Note: the PDK is modified. The flow below ran on IHP SG13G2 with a modified .lib file, in which the cells' delays, pin capacitances and power were randomly rescaled. The results are therefore not those of the original IHP SG13G2. The other PDK files (.lef, .gds, wire RC) are unchanged.

## src/rtl/fetch_if.sv

```systemverilog
// Fetch-unit bus bundle: redirect request, instruction-memory port and
// the decoupled instruction stream toward decode.
// Optional feature macro: FETCH_MISALIGN_CHECK_EN adds misalign_err.
interface fetch_if;
  logic        redirect_valid;
  logic [31:0] redirect_pc;
  logic [31:0] imem_addr;
  logic [31:0] imem_inst;
  logic        out_valid;
  logic        out_ready;
  logic [31:0] out_inst;
  logic [31:0] out_pc;
`ifdef FETCH_MISALIGN_CHECK_EN
  logic        misalign_err;
`endif

  // Fetch unit side
  modport master (
    input  redirect_valid,
    input  redirect_pc,
    input  imem_inst,
    input  out_ready,
    output imem_addr,
    output out_valid,
    output out_inst,
`ifdef FETCH_MISALIGN_CHECK_EN
    output misalign_err,
`endif
    output out_pc
  );

  // Environment side (memory, decode, branch unit)
  modport slave (
    output redirect_valid,
    output redirect_pc,
    output imem_inst,
    output out_ready,
    input  imem_addr,
    input  out_valid,
    input  out_inst,
`ifdef FETCH_MISALIGN_CHECK_EN
    input  misalign_err,
`endif
    input  out_pc
  );
endinterface

```

## src/rtl/fetch_unit.sv

```systemverilog
// Instruction fetch unit: PC register, combinational instruction-memory
// lookup and a 2-entry {pc, inst} queue toward decode. Redirects flush the
// queue and reload the PC (word-aligned).
// Optional feature macro: FETCH_MISALIGN_CHECK_EN -- flags a redirect whose
// target has nonzero low bits with a one-cycle misalign_err pulse.
module fetch_unit #(
  parameter logic [31:0] RESET_PC = 32'h0000_0000,
  parameter logic [31:0] NOP_INST = 32'h0000_0013
) (
  input  logic clk,
  input  logic rst_n,
  fetch_if.master bus
);

  logic [31:0] pc_r;
  logic [1:0]  count_r;
  logic        rd_ptr_r;
  logic        wr_ptr_r;
  logic [31:0] mem_pc_r   [2];
  logic [31:0] mem_inst_r [2];

  logic        deq_s;
  logic        enq_s;
  logic        out_valid_s;
  logic [1:0]  count_nxt_s;
  logic [31:0] out_inst_s;
  logic [31:0] out_pc_s;
  logic [31:0] redirect_tgt_s;

  assign out_valid_s    = (count_r != 2'd0);
  assign deq_s          = out_valid_s && bus.out_ready;
  // Redirect wins over any push; a full queue only pushes when it also pops.
  assign enq_s          = !bus.redirect_valid && ((count_r < 2'd2) || deq_s);
  assign redirect_tgt_s = {bus.redirect_pc[31:2], 2'b00};

  assign bus.imem_addr  = {pc_r[31:2], 2'b00};
  assign bus.out_valid  = out_valid_s;
  assign bus.out_inst   = out_inst_s;
  assign bus.out_pc     = out_pc_s;

  // Occupancy after this cycle's push/pop (redirect handled in the register)
  always_comb begin
    count_nxt_s = count_r;
    case ({enq_s, deq_s})
      2'b10:   count_nxt_s = count_r + 2'd1;
      2'b01:   count_nxt_s = count_r - 2'd1;
      default: count_nxt_s = count_r;
    endcase
  end

  // Queue head presented to decode; empty queue shows a NOP at address 0
  always_comb begin
    out_inst_s = NOP_INST;
    out_pc_s   = 32'h0000_0000;
    if (out_valid_s) begin
      out_inst_s = mem_inst_r[rd_ptr_r];
      out_pc_s   = mem_pc_r[rd_ptr_r];
    end else begin
      out_inst_s = NOP_INST;
      out_pc_s   = 32'h0000_0000;
    end
  end

  // PC, queue pointers/occupancy and queue storage
  always_ff @(posedge clk or negedge rst_n) begin
    if (!rst_n) begin
      pc_r          <= RESET_PC;
      count_r       <= 2'd0;
      rd_ptr_r      <= 1'b0;
      wr_ptr_r      <= 1'b0;
      mem_pc_r[0]   <= 32'h0000_0000;
      mem_pc_r[1]   <= 32'h0000_0000;
      mem_inst_r[0] <= 32'h0000_0000;
      mem_inst_r[1] <= 32'h0000_0000;
    end else if (bus.redirect_valid) begin
      // Flush: any coincident dequeue is consumed along with everything else
      pc_r     <= redirect_tgt_s;
      count_r  <= 2'd0;
      rd_ptr_r <= 1'b0;
      wr_ptr_r <= 1'b0;
    end else begin
      if (enq_s) begin
        mem_pc_r[wr_ptr_r]   <= {pc_r[31:2], 2'b00};
        mem_inst_r[wr_ptr_r] <= bus.imem_inst;
        wr_ptr_r             <= ~wr_ptr_r;
        pc_r                 <= pc_r + 32'd4;  // wraps modulo 2^32
      end
      if (deq_s) begin
        rd_ptr_r <= ~rd_ptr_r;
      end
      count_r <= count_nxt_s;
    end
  end

`ifdef FETCH_MISALIGN_CHECK_EN
  logic misalign_err_r;
  assign bus.misalign_err = misalign_err_r;

  // One-cycle flag following a redirect to a non-word-aligned target
  always_ff @(posedge clk or negedge rst_n) begin
    if (!rst_n) begin
      misalign_err_r <= 1'b0;
    end else begin
      misalign_err_r <= bus.redirect_valid && (bus.redirect_pc[1:0] != 2'b00);
    end
  end
`else
  // Low target bits are deliberately dropped when the check is disabled
  logic unused_s;
  assign unused_s = ^bus.redirect_pc[1:0];
`endif

endmodule

```

## src/flat_wrapper.sv

```systemverilog
// flat-port wrapper written by rule: the top's interface ports become plain ports
module fetch_unit_flat 
#(
  parameter logic [31:0] RESET_PC = 32'h0000_0000,
  parameter logic [31:0] NOP_INST = 32'h0000_0013
)
  (clk, rst_n, bus_redirect_valid, bus_redirect_pc, bus_imem_inst, bus_out_ready, bus_imem_addr, bus_out_valid, bus_out_inst, bus_out_pc);
  fetch_if bus_i ();
  input  logic clk;
  input  logic rst_n;
  input wire logic [$bits(bus_i.redirect_valid)-1:0] bus_redirect_valid;
  input wire logic [$bits(bus_i.redirect_pc)-1:0] bus_redirect_pc;
  input wire logic [$bits(bus_i.imem_inst)-1:0] bus_imem_inst;
  input wire logic [$bits(bus_i.out_ready)-1:0] bus_out_ready;
  output wire logic [$bits(bus_i.imem_addr)-1:0] bus_imem_addr;
  output wire logic [$bits(bus_i.out_valid)-1:0] bus_out_valid;
  output wire logic [$bits(bus_i.out_inst)-1:0] bus_out_inst;
  output wire logic [$bits(bus_i.out_pc)-1:0] bus_out_pc;
  assign bus_i.redirect_valid = bus_redirect_valid;
  assign bus_i.redirect_pc = bus_redirect_pc;
  assign bus_i.imem_inst = bus_imem_inst;
  assign bus_i.out_ready = bus_out_ready;
  assign bus_imem_addr = bus_i.imem_addr;
  assign bus_out_valid = bus_i.out_valid;
  assign bus_out_inst = bus_i.out_inst;
  assign bus_out_pc = bus_i.out_pc;
  fetch_unit #(.RESET_PC(RESET_PC), .NOP_INST(NOP_INST)) u_core (.clk(clk), .rst_n(rst_n), .bus(bus_i));
endmodule
```

## config.mk

```make
export PLATFORM = ihp-sg13g2
export DESIGN_NAME = fetch_unit_flat
export DESIGN_NICKNAME = d
export VERILOG_FILES = /design/src/rtl/fetch_if.sv /design/src/rtl/fetch_unit.sv /design/src/flat_wrapper.sv
export SDC_FILE = /design/constraint.sdc
export NUM_CORES = 1
export LEC_CHECK = 0
export ABC_AREA = 1
export BUFFER_PORTS_ARGS = -buffer_cell sg13g2_buf_2
export CORE_MARGIN = 30
export CORE_UTILIZATION = 39
export CTS_BUF_LIST = sg13g2_buf_2
export CTS_CLUSTER_DIAMETER = 40
export CTS_CLUSTER_SIZE = 5
export DETAILED_ROUTE_END_ITERATION = 8
export GPL_TIMING_DRIVEN = 1
export HOLD_SLACK_MARGIN = 0.02
export LIB_FILES = /design/modified/sg13g2_stdcell_typ_1p20V_25C.lib
export PLACE_DENSITY = 0.65
export SYNTH_ARGS = -nofsm -noshare
export SYNTH_HDL_FRONTEND = slang
export SYNTH_SLANG_ARGS = --single-unit
```

## constraint.sdc

```tcl
create_clock -name clk -period 1.45 [get_ports clk]
set_clock_uncertainty 0.05 [all_clocks]
set_input_delay 0.145 -clock clk [delete_from_list [all_inputs] [get_ports clk]]
set_output_delay 0.145 -clock clk [all_outputs]
set_load 0.01 [all_outputs]
```

## ihp-sg13g2_excerpts/config.mk

```make
# Excerpt of ihp-sg13g2/config.mk
# The design's config.mk overrides what is set with ?=.
export DONT_USE_CELLS += \
sg13g2_lgcp_1 \
sg13g2_sighold \
sg13g2_slgcp_1 \
sg13g2_dfrbp_2
export CORE_MARGIN ?= 17.5
export PLACE_DENSITY ?= 0.65
export MIN_ROUTING_LAYER    ?= Metal2
export MAX_ROUTING_LAYER    ?= Metal5
```

## ihp-sg13g2_excerpts/tech.lef

```lef
# Excerpt of ihp-sg13g2/lef/sg13g2_tech.lef
LAYER Metal1
  TYPE ROUTING ;
  DIRECTION HORIZONTAL ;
  PITCH 0.42 ;
  WIDTH 0.16 ;
END Metal1
LAYER Metal2
  TYPE ROUTING ;
  DIRECTION VERTICAL ;
  PITCH 0.48 ;
  WIDTH 0.20 ;
END Metal2
LAYER Metal3
  TYPE ROUTING ;
  DIRECTION HORIZONTAL ;
  PITCH 0.42 ;
  WIDTH 0.20 ;
END Metal3
LAYER Metal4
  TYPE ROUTING ;
  DIRECTION VERTICAL ;
  PITCH 0.48 ;
  WIDTH 0.20 ;
END Metal4
LAYER Metal5
  TYPE ROUTING ;
  DIRECTION HORIZONTAL ;
  PITCH 0.42 ;
  WIDTH 0.20 ;
END Metal5
# Excerpt of ihp-sg13g2/lef/sg13g2_stdcell.lef
SITE CoreSite
  CLASS CORE ;
  SIZE 0.48 BY 3.78 ;
END CoreSite
```

## ihp-sg13g2_excerpts/setRC.tcl

```tcl
# Excerpt of ihp-sg13g2/setRC.tcl
# Resistance in kohm and capacitance in pF, per um of wire. Final timing uses extracted values instead.
set_layer_rc -layer Metal2 -resistance 2.53519E-03 -capacitance 1.69121E-04
set_layer_rc -layer Metal3 -resistance 1.54329E-03 -capacitance 1.82832E-04
set_layer_rc -layer Metal4 -resistance 6.31424E-04 -capacitance 1.66454E-04
set_layer_rc -layer Metal5 -resistance 6.84051E-04 -capacitance 8.57431E-05
set_wire_rc -signal -resistance 2.07259E-03 -capacitance 1.73072E-04
set_wire_rc -clock -resistance 2.48603E-03 -capacitance 1.44812E-04
```

## ihp-sg13g2_excerpts/modified/cells.lib

```liberty
/* Modified .lib (not the original IHP SG13G2 values) */
/* Excerpt of the modified library that the flow read. Cells: for some kinds of gate, the type with
   the most total area after synthesis of the first run. It also covers part of the worst setup path
   after layout of the first run. Some of that path's arcs have their delay table, with only the
   index points near the path's slews and loads. The other tables are samples, cut to their first
   index points. Everything else is left out. */
/* /design/modified/sg13g2_stdcell_typ_1p20V_25C.lib (modified) */
library (sg13g2_stdcell_typ_1p20V_25C) {
  delay_model : table_lookup;
  capacitive_load_unit (1,pf);
  leakage_power_unit : "1pW";
  time_unit : "1ns";
  voltage_unit : "1V";
  input_threshold_pct_fall : 50;
  input_threshold_pct_rise : 50;
  nom_voltage : 1.2;
  output_threshold_pct_fall : 50;
  output_threshold_pct_rise : 50;
  slew_lower_threshold_pct_fall : 20;
  slew_lower_threshold_pct_rise : 20;
  slew_upper_threshold_pct_fall : 80;
  slew_upper_threshold_pct_rise : 80;
  power_lut_template (POWER_7x7ds1) {
    variable_1 : input_transition_time;
    variable_2 : total_output_net_capacitance;
  }
  lu_table_template (TIMING_DELAY_7x7ds1) {
    variable_1 : input_net_transition;
    variable_2 : total_output_net_capacitance;
  }
  power_lut_template (passive_POWER_7x1ds1) {
    variable_1 : input_transition_time;
  }
  cell (sg13g2_a21oi_1) {
    area : 9.072;
    cell_leakage_power : 111.043;
    pin (Y) {
      direction : "output";
      function : "!((A1*A2)+B1)";
      max_capacitance : 0.3;
      timing () {
        related_pin : "A1";
        timing_sense : negative_unate;
        timing_type : combinational;
        cell_rise (TIMING_DELAY_7x7ds1) {
          index_1 ("0.0186, 0.0966");
          index_2 ("0.001, 0.0234");
          values ( \
            "0.0295534, 0.112583", \
            "0.0457681, 0.133032" \
          );
        }
      }
    }
    pin (A1) {
      direction : "input";
      capacitance : 0.00280295;
    }
    pin (A2) {
      direction : "input";
      capacitance : 0.00283603;
    }
    pin (B1) {
      direction : "input";
      capacitance : 0.00267681;
    }
  }
  cell (sg13g2_buf_1) {
    area : 7.2576;
    cell_leakage_power : 97.079;
    pin (X) {
      direction : "output";
      function : "A";
      max_capacitance : 0.3;
      timing () {
        related_pin : "A";
        timing_sense : positive_unate;
        timing_type : combinational;
        cell_fall (TIMING_DELAY_7x7ds1) {
          index_1 ("0.0966, 0.174");
          index_2 ("0.001, 0.0234");
          values ( \
            "0.050434, 0.0838602", \
            "0.0621984, 0.0964438" \
          );
        }
      }
    }
    pin (A) {
      direction : "input";
      capacitance : 0.00196915;
    }
  }
  cell (sg13g2_dfrbpq_1) {
    area : 48.9888;
    cell_leakage_power : 229.732;
    pin (Q) {
      direction : "output";
      function : "IQ";
      max_capacitance : 0.3;
      timing () {
        related_pin : "CLK";
        timing_sense : non_unate;
        timing_type : rising_edge;
        cell_rise (TIMING_DELAY_7x7ds1) {
          index_1 ("0.0186, 0.0966");
          index_2 ("0.001, 0.0234");
          values ( \
            "0.103166, 0.146227", \
            "0.127963, 0.171403" \
          );
        }
      }
    }
    pin (CLK) {
      direction : "input";
      capacitance : 0.00315744;
      internal_power () {
        rise_power (passive_POWER_7x1ds1) {
          index_1 ("0.0186, 0.0966");
          values ( \
            "0.0113782, 0.0109803" \
          );
        }
      }
    }
    pin (D) {
      direction : "input";
      capacitance : 0.00161837;
    }
    pin (RESET_B) {
      direction : "input";
      capacitance : 0.00579879;
    }
    ff (IQ,IQN) {
      clear : "RESET_B'";
      clocked_on : "CLK";
      next_state : "D";
    }
  }
  cell (sg13g2_inv_1) {
    area : 5.4432;
    cell_leakage_power : 46.6224;
    pin (Y) {
      direction : "output";
      function : "!(A)";
      max_capacitance : 0.3;
      timing () {
        related_pin : "A";
        timing_sense : negative_unate;
        timing_type : combinational;
        cell_rise (TIMING_DELAY_7x7ds1) {
          index_1 ("0.0186, 0.0966, 0.174");
          index_2 ("0.001, 0.0234");
          values ( \
            "0.0106936, 0.0441464", \
            "0.0207134, 0.0662371", \
            "0.0257188, 0.0837356" \
          );
        }
      }
    }
    pin (A) {
      direction : "input";
      capacitance : 0.00324022;
    }
  }
  cell (sg13g2_nand2_1) {
    area : 7.2576;
    cell_leakage_power : 63.3716;
    pin (Y) {
      direction : "output";
      function : "!(A*B)";
      max_capacitance : 0.3;
      internal_power () {
        related_pin : "B";
        rise_power (POWER_7x7ds1) {
          index_1 ("0.0186, 0.0966, 0.174");
          index_2 ("0.001, 0.0234, 0.039");
          values ( \
            "0.00295395, 0.00317737, 0.00314", \
            "0.00272294, 0.00297123, 0.0029791", \
            "0.00289911, 0.00287784, 0.00293404" \
          );
        }
      }
    }
    pin (A) {
      direction : "input";
      capacitance : 0.00230874;
    }
    pin (B) {
      direction : "input";
      capacitance : 0.0023825;
    }
  }
  cell (sg13g2_nand3_1) {
    area : 9.072;
    pin (Y) {
      direction : "output";
      function : "!(A*B*C)";
      max_capacitance : 0.3;
      timing () {
        related_pin : "A";
        timing_sense : negative_unate;
        timing_type : combinational;
        cell_rise (TIMING_DELAY_7x7ds1) {
          index_1 ("0.0186, 0.0966");
          index_2 ("0.001, 0.0234");
          values ( \
            "0.0140902, 0.049163", \
            "0.0271118, 0.0728024" \
          );
        }
      }
    }
    pin (A) {
      direction : "input";
      capacitance : 0.00230382;
    }
    pin (B) {
      direction : "input";
      capacitance : 0.00240759;
    }
    pin (C) {
      direction : "input";
      capacitance : 0.00238334;
    }
  }
  cell (sg13g2_nand4_1) {
    area : 10.8864;
    pin (Y) {
      direction : "output";
      function : "!(A*B*C*D)";
      max_capacitance : 0.3;
      timing () {
        related_pin : "A";
        timing_sense : negative_unate;
        timing_type : combinational;
        cell_fall (TIMING_DELAY_7x7ds1) {
          index_1 ("0.0186, 0.0966");
          index_2 ("0.001, 0.0234");
          values ( \
            "0.0314282, 0.129916", \
            "0.0458061, 0.148226" \
          );
        }
      }
    }
    pin (A) {
      direction : "input";
      capacitance : 0.00229682;
    }
    pin (B) {
      direction : "input";
      capacitance : 0.00240827;
    }
    pin (C) {
      direction : "input";
      capacitance : 0.00242326;
    }
    pin (D) {
      direction : "input";
      capacitance : 0.00239947;
    }
  }
  cell (sg13g2_o21ai_1) {
    area : 9.072;
    cell_leakage_power : 59.5208;
    pin (Y) {
      direction : "output";
      function : "!((A1+A2)*B1)";
      max_capacitance : 0.3;
      timing () {
        related_pin : "A1";
        timing_sense : negative_unate;
        timing_type : combinational;
        cell_rise (TIMING_DELAY_7x7ds1) {
          index_1 ("0.0186, 0.0966");
          index_2 ("0.001, 0.0234, 0.039");
          values ( \
            "0.0360944, 0.120759, 0.178731", \
            "0.0514881, 0.138257, 0.196383" \
          );
        }
      }
      internal_power () {
        related_pin : "B1";
        rise_power (POWER_7x7ds1) {
          index_1 ("0.0186, 0.0966, 0.174");
          index_2 ("0.001, 0.0234");
          values ( \
            "0.00246838, 0.00321691", \
            "0.00224484, 0.0028729", \
            "0.00246096, 0.00266206" \
          );
        }
      }
    }
    pin (A1) {
      direction : "input";
      capacitance : 0.00343898;
    }
    pin (A2) {
      direction : "input";
      capacitance : 0.00340741;
    }
    pin (B1) {
      direction : "input";
      capacitance : 0.00327382;
    }
  }
  cell (sg13g2_tielo) {
    area : 7.2576;
    cell_leakage_power : 28.924;
    pin (L_LO) {
      direction : "output";
      function : "0";
    }
  }
  cell (sg13g2_xnor2_1) {
    area : 14.5152;
    cell_leakage_power : 132.442;
    pin (Y) {
      direction : "output";
      function : "!(A^B)";
      max_capacitance : 0.3;
      timing () {
        related_pin : "A";
        timing_sense : non_unate;
        timing_type : combinational;
        cell_rise (TIMING_DELAY_7x7ds1) {
          index_1 ("0.0186, 0.0966");
          index_2 ("0.001, 0.0234, 0.039");
          values ( \
            "0.0440608, 0.150996, 0.223841", \
            "0.0663696, 0.177052, 0.250192" \
          );
        }
      }
    }
    pin (A) {
      direction : "input";
      capacitance : 0.00573423;
    }
    pin (B) {
      direction : "input";
      capacitance : 0.00519008;
    }
  }
}
```

The following results are with the modified .lib, not the original.
==> Cells and area after synthesis of the first run, for the excerpt's cell types <==
{ "synth_cell_usage": {"columns": ["cell", "count", "area_um2"], "rows": [
  ["dfrbpq_1", 158, 7740.2],
  ["nand2_1", 220, 1596.7],
  ["o21ai_1", 136, 1233.8],
  ["nand3_1", 112, 1016.1],
  ["inv_1", 152, 827.4],
  ["buf_1", 61, 442.7],
  ["nand4_1", 18, 196.0],
  ["xnor2_1", 3, 43.5],
  ["a21oi_1", 3, 27.2],
  ["tielo", 1, 7.3],
  ["other types (7)", 133, 1233.8],
  ["all cells", 997, 14364.6]
]} }

==> Worst setup path after layout of the first run, arc by arc <==
Extracted parasitics: loads include the wires, and delays are computed at the effective capacitance, not at the whole load.
{ "layout_path_start": {"path_kind": "reg2reg", "launch_clock_arrival_ns": 0.2263} }
{ "layout_path_arcs": {"columns": ["cell", "arc", "edge_in_out", "wire_delay_in_ns", "input_transition_ns", "fanout", "load_pF", "cell_delay_ns", "out_arrival_ns"], "rows": [
  ["dfrbpq_1", "CLK to Q", "rise to rise", 0.0000, 0.0356, 6, 0.0224, 0.1497, 0.3760],
  ["nand4_1", "D to Y", "rise to fall", 0.0003, 0.0647, 2, 0.0088, 0.0883, 0.4646],
  ["inv_1", "A to Y", "fall to rise", 0.0000, 0.0719, 2, 0.0062, 0.0272, 0.4919],
  ["nand4_1", "A to Y", "rise to fall", 0.0000, 0.0218, 2, 0.0118, 0.0796, 0.5715],
  ["inv_2", "A to Y", "fall to rise", 0.0002, 0.0883, 1, 0.0034, 0.0191, 0.5907],
  ["nand4_1", "A to Y", "rise to fall", 0.0000, 0.0144, 3, 0.0124, 0.0806, 0.6714],
  ["inv_1", "A to Y", "fall to rise", 0.0001, 0.0921, 2, 0.0112, 0.0405, 0.7120],
  ["nand4_1", "A to Y", "rise to fall", 0.0001, 0.0336, 3, 0.0115, 0.0805, 0.7927],
  ["inv_1", "A to Y", "fall to rise", 0.0001, 0.0867, 2, 0.0064, 0.0300, 0.8228],
  ["nand4_1", "A to Y", "rise to fall", 0.0000, 0.0236, 3, 0.0116, 0.0789, 0.9018],
  ["inv_1", "A to Y", "fall to rise", 0.0001, 0.0873, 2, 0.0066, 0.0305, 0.9324],
  ["nand4_1", "A to Y", "rise to fall", 0.0000, 0.0239, 3, 0.0124, 0.0825, 1.0149],
  ["inv_1", "A to Y", "fall to rise", 0.0002, 0.0917, 2, 0.0056, 0.0293, 1.0444],
  ["nand4_1", "A to Y", "rise to fall", 0.0000, 0.0226, 3, 0.0102, 0.0729, 1.1173],
  ["inv_1", "A to Y", "fall to rise", 0.0001, 0.0799, 2, 0.0067, 0.0294, 1.1468],
  ["nand4_1", "A to Y", "rise to fall", 0.0000, 0.0234, 3, 0.0165, 0.1004, 1.2473],
  ["buf_1", "A to X", "fall to fall", 0.0002, 0.1151, 2, 0.0109, 0.0680, 1.3154],
  ["nand2_1", "A to Y", "fall to rise", 0.0001, 0.0262, 1, 0.0049, 0.0200, 1.3356],
  ["nand3_1", "C to Y", "rise to fall", 0.0000, 0.0197, 1, 0.0037, 0.0408, 1.3763],
  ["nand3_1", "A to Y", "fall to rise", 0.0000, 0.0332, 1, 0.0027, 0.0194, 1.3958]
]} }
{ "layout_path_end": {"t_arrival_ns": 1.3958, "required_ns": 1.5542, "path_slack_ns": 0.1584} }

The following results are with the modified .lib, not the original.
==> metrics.md, run 1 <==
| Metric | Value |
|---|---|
| Detail Route Antenna Nets | `0` |
| Max-fanout violation count | `1` |
| FILL cells | `2149` |
| WL Metal4 | `around 760 um` |
| Synth warn | `1` |
| Area after DPL | `roughly 16000 sq um` |
| Run status | `complete, but fails checks` |
| CTS buffer count | `49` |
| Top fanout value on the critical path | `6` |
| Multi-input gate area | `5294 sq um` |
| Seq cells post-synth | `between 150 and 200` |
| Die Y | `251.9 um` |
| Setup Crit Path Kind | `reg -> reg` |
| Most frequent cell after synthesis | `nand2_1` |
| Critical Path RT | `~1.6 ns` |
| Crit path launch type | `register` |
| Total GRT Usage | `6.814%` |
| Worst-path clk slew | `around 0.040 ns` |
| # IOs | `165` |
| Initial DRC Count | `around 300` |
| Hold Crit Class | `in -> reg` |
| Hold path cells | `4` |
| Total grt overflow | `0` |
| Well Taps | `0` |
| Worst R2R Path Depth | `19` |
| Drt pass-1 iters | `4` |
| TritonCTS clock tree | `done` |
| Most used DFF post-synth | `dfrbpq_1` |
| Clk sinks | `around 160` |
| Hold_ws | `0.06790 ns` |
| Vias in the first global route | `7546` |
| Power Total | `11.73 mW` |
| Post-route DRC | `0` |
| Netlist cell types | `17` |
| Area delta synth->final | `23.35%` |
| Syn avg cell area | `around 14 sq um` |
| Die W | `251.9 um` |
| Post-synthesis sequential area ratio | `53.88%` |
| Final setup viols | `0` |
| HPWL Detailed | `25140 um` |
| First-pass GRT wire length | `about 50000 um` |
| Wire per inst | `24.92 um` |
| Pin count of the biggest net entering global routing | `17` |
| Worst-Margin Slew | `0.1945 ns` |
| VDD IR max | `20.64 mV` |
| Fmax | `0.7742 GHz` |
| Gate Count Post-Synth | `between 900 and 1000` |
| N_diodes | `0` |
| Finished Layout Cells | `between 1000 and 1500` |
| Sequential standard cell area | `7740 sq um` |
| Fin nets | `1394` |
| Final Cycle Share | `89.08%` |
| CP arrival | `roughly 1.4 ns` |
| RSZ-0062 raised after global routing | `false` |
| Critical Path Sink Type | `register` |
| Pwr/cell area | `~660 nW/um^2` |
| Bufs on Longest Clock Path | `3` |
| Initial antenna violation count | `0` |
| Site Rows | `50` |
| Final Slew Violations | `0` |
| Clk Latency, worst-skew pair | `0.24 ns` |
| Drt via density | `5.461` |
| Synth area leaders | `dfrbpq_1, nand2_1, o21ai_1, nand2b_1, nand3_1` |
| Min Clock Period, post-route | `1.292 ns` |
| Post-CTS sizing | `0` |
| Die area | `63460 sq um` |
| Failing checks | `fanout limit` |
| Mapped Area | `14360 sq um` |
| Cell taking the most area after synthesis | `dfrbpq_1` |
| Post-synth top cells | `nand2_1, dfrbpq_1, inv_1, o21ai_1, nand2b_1` |
| Post-placement cell count | `1206` |
| Buffers on Ports | `158` |
| H-tree depth | `5` |
| GPL Wtd Cong | `0.5409` |
| Starting Density | `roughly two fifths` |
| Final TNS setup | `0 ns` |
| Routed Metal3 length | `14890 um` |
| Hold Fails Final Rpt | `0` |
| Fraction of layout cells with a size suffix above 1 | `between 10% and 20%` |
| Routed Metal2 length | `17390 um` |
| Headroom to the max-slew limit | `92.24%` |
| Root buf cell | `buf_2` |
| Pleak | `between 600 and 700 nW` |
| Number of max-cap violations | `0` |
| Fin area | `17720 sq um` |
| Routed vias | `7241` |
| Core ar. | `36200 sq um` |
| Top cell type's share of synthesized area | `a little over half` |
| Routed wire length | `~33000 um` |
[cells in the final DEF (no fill, tap or decap), types with 4 or more instances in the layout]
cell type / netlist / routed
dfrbpq_1: 158 / 158
nand3_1: 112 / 112
dlygate4sd3_1: 0 / 67
nand2_1: 220 / 220
inv_1: 152 / 154
nand2b_1: 123 / 123
nand4_1: 18 / 18
o21ai_1: 136 / 136
tielo: 1 / 4
buf_1: 61 / 112
buf_2: 1 / 209
[flip-flops by register name, indices dropped and copies added, names as in the netlist]
| signal | count |
|---|---|
| u_core.mem_pc_r | 60 |
| u_core.count_r | 2 |
| u_core.rd_ptr_r | 1 |
| u_core.wr_ptr_r | 1 |
| u_core.pc_r | 30 |
| u_core.mem_inst_r | 64 |
[final cells by class]
cell class                 count  share of cell area [%]
sequential                   158                   43.68
multi-input combinational    620                   29.88
timing repair buffer         339                   18.95
inverter                     154                   4.751
clock buffer                  49                   2.509
tie                            4                  0.1638
clock inverter                 2                 0.06144
[layer usage]
| layer | global-route usage [%] | vias up | share of wire (%) |
|---|---|---|---|
| Metal4 | 0.1799 | 0 | 2.3 |
| Metal3 | 11.15 | 115 | 45 |
| Metal2 | 16.49 | 3223 | 53 |
| Metal1 | - | 3903 | - |
| Metal5 | 0 | - | 0 |
[logic make-up (layout without fill, tap and decap cells)]
kind of cell	Yosys count	after routing	share of synthesized area, %
buffers and inverters	218	544	9.208
and+or+nand+nor	475	475	27.52
DFF	158	158	53.88
xor gates and xnor gates	3	3	0.3031
AOI/OAI and AO/OA	142	142	9.031
other	1	4	0.05052
[power breakdown]
part	internal, mW	total (mW)	switching (mW)
clock network	0.945	2.03	1.09
logic	1.38	2.35	0.975
registers	7.10	7.34	0.248
total	9.42	11.7	2.31
[stage by stage]
step / util (%) / setup WS [ns]
after global placement: 44.63 / 0.2039
final: 48.95 / 0.1584
after detailed placement: 44.63 / 0.1678
after global routing: 48.95 / 0.009688
after floorplan: - / 0.3615
after CTS: 48.91 / 0.1491
[critical path, cell delays in order, from the launching register on]
cell and delay, ns:
dfrbpq_1 0.15, nand4_1 0.09, inv_1 0.03, nand4_1 0.08, inv_2 0.02, nand4_1 0.08
inv_1 0.04, nand4_1 0.08, inv_1 0.03, nand4_1 0.08, inv_1 0.03, nand4_1 0.08
inv_1 0.03, nand4_1 0.07, inv_1 0.03, nand4_1 0.10, buf_1 0.07, nand2_1 0.02
nand3_1 0.04, nand3_1 0.02
[worst paths after layout]
| check | start | end | slack, ns |
|---|---|---|---|
| hold reg to reg | u_core.mem_pc_r[8] | u_core.mem_pc_r[8] | 0.12 |
| min in group asynchronous | rst_n | u_core.pc_r[29] | 0.22 |
| setup / recovery | u_core.pc_r[2] | u_core.pc_r[27] | 0.16 |
| hold / removal | bus_redirect_valid | u_core.pc_r[15] | 0.07 |
| setup reg to reg | u_core.pc_r[2] | u_core.pc_r[27] | 0.16 |
| max in group asynchronous | rst_n | u_core.mem_pc_r[4] | 0.71 |
[repair_timing]
item / 4_1_cts / 5_1_grt
hold buffers: 67 / 0
setup buffers: 0 / 2
endpoints found under the setup margin: 0 / 3
hold endpoints to repair: 97 / 0
Note: power is estimated with default switching activity, not from simulation.
==> run 2, diff against run 1 <==
==> constraint.sdc (replaced) <==
create_clock -name clk -period 1.45 [get_ports clk]
set_clock_uncertainty 0.05 [all_clocks]
set_input_delay 0.2175 -clock clk [delete_from_list [all_inputs] [get_ports clk]]
set_output_delay 0.2175 -clock clk [all_outputs]
set_load 0.01 [all_outputs]
The following results are with the modified .lib, not the original.
==> run 2 against run 1 <==
The flow still finishes with violations (fanout limit). Worst hold slack worse by 0.021 ns. Power fell by 0.21%. Combinational power about the same. Die area stayed put. Register-to-register slack is essentially flat. Via count shrank 0.59%. Critical path type unchanged. Critical endpoint is now u_core.pc_r[28]. Largest cell class unchanged.
==> metrics.md, run 2 (synthesis results as in run 1) <==
| Metric | Value |
|---|---|
| Run status | `complete, but fails checks (unchanged)` |
| Failing checks | `fanout limit (unchanged)` |
| Hold Crit Class | `in -> reg (unchanged)` |
| Bufs on Longest Clock Path | `3 (unchanged)` |
| N_diodes | `0 (unchanged)` |
| Post-placement cell count | `1207 (was 1206)` |
| CTS buffer count | `49 (unchanged)` |
| Clk sinks | `158 (unchanged)` |
| Setup Crit Path Kind | `reg -> reg (unchanged)` |
| Post-layout util | `48.42% (was 48.95%)` |
| Number of max-cap violations | `0 (unchanged)` |
| H-tree depth | `5 (unchanged)` |
| Max-fanout violation count | `1 (unchanged)` |
| Power Total | `11.70 mW (was 11.73 mW)` |
| Regs by FF count | `u_core.mem_inst_r x64, u_core.mem_pc_r x60, u_core.pc_r x30 (unchanged)` |
| Comb pwr share | `19.9% (was 20.0%)` |
| Finished Layout Cells | `1313 (was 1326)` |
| Critical Path Sink Type | `register (unchanged)` |
| Routed vias | `7198 (was 7241)` |
| Worst-Margin Slew | `0.2046 ns (was 0.1945 ns)` |
| Sequential standard cell area | `7740 sq um (unchanged)` |
| Routed wire length | `32840 um (was 33040 um)` |
| Core ar. | `36200 sq um (unchanged)` |
| VDD IR max | `8.023 mV (was 20.64 mV)` |
| Die W | `251.9 um (unchanged)` |
| Area after DPL | `16170 sq um (was 16160 sq um)` |
| Fin nets | `1381 (was 1394)` |
| Sw Ratio | `19.71% (about the same)` |
| Initial antenna violation count | `0 (unchanged)` |
| Top fanout value on the critical path | `5 (was 6)` |
| Routed Metal3 length | `14930 um (was 14890 um)` |
| Clock network power share | `17.3% (about the same)` |
| Post-Place Worst Slack | `0.1796 ns (was 0.1678 ns)` |
| Most flop-heavy register | `u_core.mem_inst_r (unchanged)` |
| Pwr/cell area | `667.9 nW/um^2 (was 662.0 nW/um^2)` |
| Fraction of layout cells with a size suffix above 1 | `16.60% (was 16.06%)` |
| Final setup viols | `0 (unchanged)` |
| Pleak | `668.4 nW (was 666.1 nW)` |
| Drt pass-1 iters | `4 (unchanged)` |
| Area delta synth->final | `22.00% (was 23.35%)` |
| Wire per inst | `25.01 um (was 24.92 um)` |
| Detail Route Antenna Nets | `0 (unchanged)` |
| WL Metal4 | `532 um (was 762 um)` |
| GPL Wtd Cong | `0.5391 (was 0.5409)` |
| Headroom to the max-slew limit | `91.84% (was 92.24%)` |
| CP arrival | `1.40 ns (about the same)` |
| Crit path launch type | `register (unchanged)` |
| Commonest non-fill, non-tap cells in the layout | `nand2_1, buf_2, dfrbpq_1 (unchanged)` |
| Hold Fails Final Rpt | `0 (unchanged)` |
| Total grt overflow | `0 (unchanged)` |
| Fmax | `0.7788 GHz (was 0.7742 GHz)` |
| Die Y | `251.9 um (unchanged)` |
| Multi-input gate area | `5294 sq um (unchanged)` |
| TritonCTS clock tree | `done (unchanged)` |
| Setup slack after layout | `0.1660 ns (was 0.1584 ns)` |
| Pin count of the biggest net entering global routing | `17 (unchanged)` |
| Sequential Power Share | `62.8% (was 62.6%)` |
| Final Slew Violations | `0 (unchanged)` |
| Final TNS setup | `0 ns (unchanged)` |
| Postcts setup bufs | `0 (unchanged)` |
| Most common cell after layout, fill and taps aside | `nand2_1 (unchanged)` |
| RSZ-0062 raised after global routing | `false (unchanged)` |
| Root buf cell | `buf_2 (unchanged)` |
| Total GRT Usage | `6.624% (was 6.814%)` |
| Worst-path clk slew | `0.04 ns (about the same)` |
| Drt via density | `5.482 (was 5.461)` |
| Sw power | `2.307 mW (was 2.312 mW)` |
| First-pass GRT wire length | `48590 um (was 49910 um)` |
| Die area | `63460 sq um (unchanged)` |
| Site Rows | `50 (unchanged)` |
| Max reg flops | `64 (unchanged)` |
| Clk Latency, worst-skew pair | `0.24 ns (about the same)` |
| Int Pwr | `9.397 mW (was 9.417 mW)` |
| Well Taps | `0 (unchanged)` |
| Hold_ws | `0.04704 ns (was 0.06790 ns)` |
| Final Cycle Share | `88.55% (was 89.08%)` |
| Routed Metal2 length | `17380 um (was 17390 um)` |
| Post-CTS sizing | `0 (unchanged)` |
| # IOs | `165 (unchanged)` |
| Initial DRC Count | `348 (was 292)` |
| Critical Path RT | `1.56 ns (was 1.55 ns)` |
| Starting Density | `39.68% (unchanged)` |
| Vias in the first global route | `7259 (was 7546)` |
| FILL cells | `2177 (was 2149)` |
| Highest metal used | `Metal4 (unchanged)` |
| Post-route DRC | `0 (unchanged)` |
| Buffers on Ports | `158 (unchanged)` |
| HPWL Detailed | `25690 um (was 25140 um)` |
| Fin area | `17530 sq um (was 17720 sq um)` |
| Hold Buf Count CTS | `5 (was 67)` |
| Min Clock Period, post-route | `1.284 ns (was 1.292 ns)` |
run 2: changes by cell type in the layout (fill, tap and decap cells not counted), sizes merged:
cell,delta
dlygate4sd3,-12
buf,-1
run 2: layer usage:
layer	vias to the layer above	track usage, %
Metal1	3869	-
Metal4	0	0
Metal3	86	11.20
Metal5	-	0
Metal2	3243	15.74
run 2: critical path: stages (launching register included):
cell,delay [ns]
dfrbpq_1,0.15
nand4_1,0.09
inv_1,0.03
nand4_1,0.08
inv_2,0.02
nand4_1,0.09
inv_1,0.03
nand4_1,0.08
inv_1,0.03
nand4_1,0.07
inv_1,0.03
nand4_1,0.07
inv_1,0.03
nand4_1,0.08
inv_1,0.03
nand4_1,0.11
inv_2,0.03
nand2_1,0.03
nand2_1,0.02
nand3_1,0.04
nand2b_2,0.02
run 2: final timing paths:
kind                                  startpoint               endpoint  slack [ns]  cells past startpoint
setup / recovery                  u_core.pc_r[3]        u_core.pc_r[28]        0.17                     20
hold / removal                 bus_imem_inst[18]  u_core.mem_inst_r[50]        0.05                      3
setup reg to reg                  u_core.pc_r[3]        u_core.pc_r[28]        0.17                     20
hold reg to reg            u_core.mem_inst_r[50]  u_core.mem_inst_r[50]        0.12                      2
max in group asynchronous                  rst_n     u_core.mem_pc_r[6]        0.66                      6
min in group asynchronous                  rst_n    u_core.mem_pc_r[57]        0.27                      2
run 2: power by group through the flow:
| stage | registers, mW | clock network (mW) | logic [mW] |
|---|---|---|---|
| final | 7.35 | 2.02 | 2.33 |
| after global routing | 7.41 | 2.23 | 2.57 |
| after CTS | 7.35 | 2.03 | 2.26 |
| after detailed placement | 7.41 | 0 | 2.23 |
| after global placement | 7.39 | 0 | 2.20 |
| after floorplan | 7.34 | 0 | 1.40 |
run 2: layout make-up:
class	instances	area share, %
multi-input cells	620	30.21
clock inverters	2	0.06212
tie cells	4	0.1656
flip-flops and latches	158	44.17
inverters	154	4.804
repair buffers	326	18.06
clock buffers	49	2.536
==> run 3, diff against run 2 <==
Clock period 1.45 ns to 1.4 ns, I/O delays scaled along.
The following results are with the modified .lib, not the original.
==> run 3 against run 2 <==
Sequential cell count did not move. Core utilization is 0.38 points higher. Final cell count rose by 0.91%. Count of clock-buffer cells in the layout did not move. Worst setup slack worse by 0.015 ns. Critical endpoint is now u_core.pc_r[26]. Sequential share of layout area fell by 0.34 points. The flow still finishes with violations (fanout limit). Register-to-register slack about the same. Power rose by 3.8%. First-iteration DRC count up 12%.
==> metrics.md, run 3 (synthesis results as in run 1) <==
| Metric | Value |
|---|---|
| Run status | `complete, but fails checks (unchanged)` |
| Failing checks | `fanout limit (unchanged)` |
| Worst R2R Path Depth | `20 (unchanged)` |
| Regs by FF count | `u_core.mem_inst_r x64, u_core.mem_pc_r x60, u_core.pc_r x30 (unchanged)` |
| TritonCTS clock tree | `done (unchanged)` |
| Post-route DRC | `0 (unchanged)` |
| FILL cells | `2178 (was 2177)` |
| Crit Reg-Reg Endpoint | `u_core.pc_r[26] (was u_core.pc_r[28])` |
| Crit-path leading delay family | `simple AND/OR/NAND/NOR gates (unchanged)` |
| Total GRT Usage | `6.872% (was 6.624%)` |
| Die W | `251.9 um (unchanged)` |
| CTS buffer count | `49 (unchanged)` |
| Top fanout value on the critical path | `6 (was 5)` |
| Initial DRC Count | `389 (was 348)` |
| Critical Path RT | `1.51 ns (was 1.56 ns)` |
| Area delta synth->final | `22.96% (was 22.00%)` |
| N_diodes | `0 (unchanged)` |
| Vias in the first global route | `7538 (was 7259)` |
| Pwr/cell area | `687.8 nW/um^2 (was 667.9 nW/um^2)` |
| Final TNS setup | `0 ns (unchanged)` |
| Critical Path Sink Type | `register (unchanged)` |
| Fmax | `0.8009 GHz (was 0.7788 GHz)` |
| Min Clock Period, post-route | `1.249 ns (was 1.284 ns)` |
| Drt via density | `5.405 (was 5.482)` |
| Max-fanout violation count | `1 (unchanged)` |
| CP arrival | `1.35 ns (was 1.40 ns)` |
| Crit path launch type | `register (unchanged)` |
| H-tree depth | `5 (unchanged)` |
| Detail Route Antenna Nets | `0 (unchanged)` |
| Commonest non-fill, non-tap cells in the layout | `nand2_1, buf_2, dfrbpq_1 (unchanged)` |
| CP Cell Sequence | `nand4_1 > inv_1 > nand4_1 > buf_2 > inv_2 > nand4_1 > inv_1 > nand4_1 > inv_1 > nand4_1 > inv_1 > nand4_1 > inv_1 > nand4_1 > inv_1 > nand4_1 > buf_1 > buf_1 > nand3_1 > nand3_1 (was nand4_1 > inv_1 > nand4_1 > inv_2 > nand4_1 > inv_1 > nand4_1 > inv_1 > nand4_1 > inv_1 > nand4_1 > inv_1 > nand4_1 > inv_1 > nand4_1 > inv_2 > nand2_1 > nand2_1 > nand3_1 > nand2b_2)` |
| Hold Fails Final Rpt | `0 (unchanged)` |
| Slowest stage delay, CP | `0.15 ns (about the same)` |
| Initial antenna violation count | `0 (unchanged)` |
| Hold_sp | `bus_redirect_pc[9] (was bus_imem_inst[18])` |
| Finished Layout Cells | `1325 (was 1313)` |
| Clk Latency, worst-skew pair | `0.24 ns (about the same)` |
| Routed vias | `7162 (was 7198)` |
| Fin nets | `1393 (was 1381)` |
| Post-CTS sizing | `0 (unchanged)` |
| Worst r2r src | `u_core.pc_r[2] (was u_core.pc_r[3])` |
| Post-placement cell count | `1209 (was 1207)` |
| HPWL Detailed | `25880 um (was 25690 um)` |
| Headroom to the max-slew limit | `91.75% (was 91.84%)` |
| Fraction of layout cells with a size suffix above 1 | `16.30% (was 16.60%)` |
| Worst Setup SP | `u_core.pc_r[2] (was u_core.pc_r[3])` |
| Hold Path Sink | `u_core.pc_r[9] (was u_core.mem_inst_r[50])` |
| Well Taps | `0 (unchanged)` |
| GPL Wtd Cong | `0.5381 (was 0.5391)` |
| Most common cell after layout, fill and taps aside | `nand2_1 (unchanged)` |
| Routed wire length | `33340 um (was 32840 um)` |
| Final Cycle Share | `89.19% (was 88.55%)` |
| Total grt overflow | `0 (unchanged)` |
| Worst path slowest cell | `dfrbpq_1 (unchanged)` |
| Most flop-heavy register | `u_core.mem_inst_r (unchanged)` |
| Site Rows | `50 (unchanged)` |
| Die area | `63460 sq um (unchanged)` |
| Setup Crit Path Kind | `reg -> reg (unchanged)` |
| Final setup viols | `0 (unchanged)` |
| Buffers and inverters on the worst path | `10 (was 8)` |
| CP dominant cell by count | `nand4_1 (unchanged)` |
| Starting Density | `39.68% (unchanged)` |
| VDD IR max | `12.38 mV (was 8.023 mV)` |
| Root buf cell | `buf_2 (unchanged)` |
| First-pass GRT wire length | `50260 um (was 48590 um)` |
| Post-Place Worst Slack | `0.1304 ns (was 0.1796 ns)` |
| Hold path cells | `4 (was 3)` |
| Pleak | `664.4 nW (was 668.4 nW)` |
| Buffers on Ports | `158 (unchanged)` |
| Wire per inst | `25.16 um (was 25.01 um)` |
| Clk sinks | `158 (unchanged)` |
| Hold Crit Class | `in -> reg (unchanged)` |
| Final Slew Violations | `0 (unchanged)` |
| Number of max-cap violations | `0 (unchanged)` |
| Pin count of the biggest net entering global routing | `17 (unchanged)` |
| Die Y | `251.9 um (unchanged)` |
| Bufs on Longest Clock Path | `3 (unchanged)` |
| Core ar. | `36200 sq um (unchanged)` |
| Worst-path clk slew | `0.04 ns (about the same)` |
| Setup slack after layout | `0.1514 ns (was 0.1660 ns)` |
| FF-to-FF setup slack | `0.15 ns (was 0.17 ns)` |
| Worst-Margin Slew | `0.2069 ns (was 0.2046 ns)` |
| Drt pass-1 iters | `4 (unchanged)` |
| # IOs | `165 (unchanged)` |
| Max reg flops | `64 (unchanged)` |
==> run 3: how the worst max path moves through the flow <==
stage / to / slack [ns] / cells after the start
floorplan: u_core.pc_r[30] / 0.31 / 21
global placement: u_core.pc_r[30] / 0.15 / 20
detailed placement: u_core.pc_r[28] / 0.13 / 20
CTS: u_core.pc_r[28] / 0.13 / 20
global route: u_core.pc_r[26] / -0.003 / 20
finish: u_core.pc_r[26] / 0.15 / 20
==> run 3: repair_timing <==
item / in CTS / in global routing
hold buffers: 50 / 11
setup buffers: 0 / 4
hold endpoints to repair: 78 / 13
setup endpoints to repair: 0 / 5
==> run 3: through the flow <==
step           power, mW  instance area, sq um  hold slack (ns)  util [%]
4_1_cts            12.18                 17450          0.02182     48.21
3_5_place_dp       9.981                 16180           0.1166     44.70
6_report           12.15                 17660          0.06874     48.80
2_1_floorplan      9.047                 14390           0.1096         -
3_3_place_gp       9.929                 16180           0.1144     44.70
5_1_grt            12.69                 17660          0.02822     48.80
==> run 3: power breakdown <==
group          total [mW]  internal (mW)  switching (mW)
Combinational        2.43           1.41            1.02
Clock                2.11          0.979            1.13
Sequential           7.61           7.35           0.259
Total                12.1           9.74            2.41
==> run 3: layout make-up <==
type,instances,area (sq um),area share (%)
sequential,158,7740,43.82
multi-input combinational,620,5294,29.97
timing repair buffer,338,3302,18.70
inverter,154,841.9,4.766
clock buffer,49,444.5,2.517
tie,4,29.03,0.1644
clock inverter,2,10.89,0.06163
==> run 3: layer usage <==
| layer | track usage, % | vias to the layer above | wire length, um |
|---|---|---|---|
| Metal1 | - | 3888 | - |
| Metal2 | 16.29 | 3185 | 17460 |
| Metal3 | 11.56 | 89 | 15070 |
| Metal4 | 0.1176 | 0 | 807 |
| Metal5 | 0 | - | 0 |
==> run 3: tightest hold or removal path, cell delays in order <==
cell and delay [ns]:
buf_2 0.03, nand2_1 0.02, o21ai_1 0.02, a21o_1 0.05
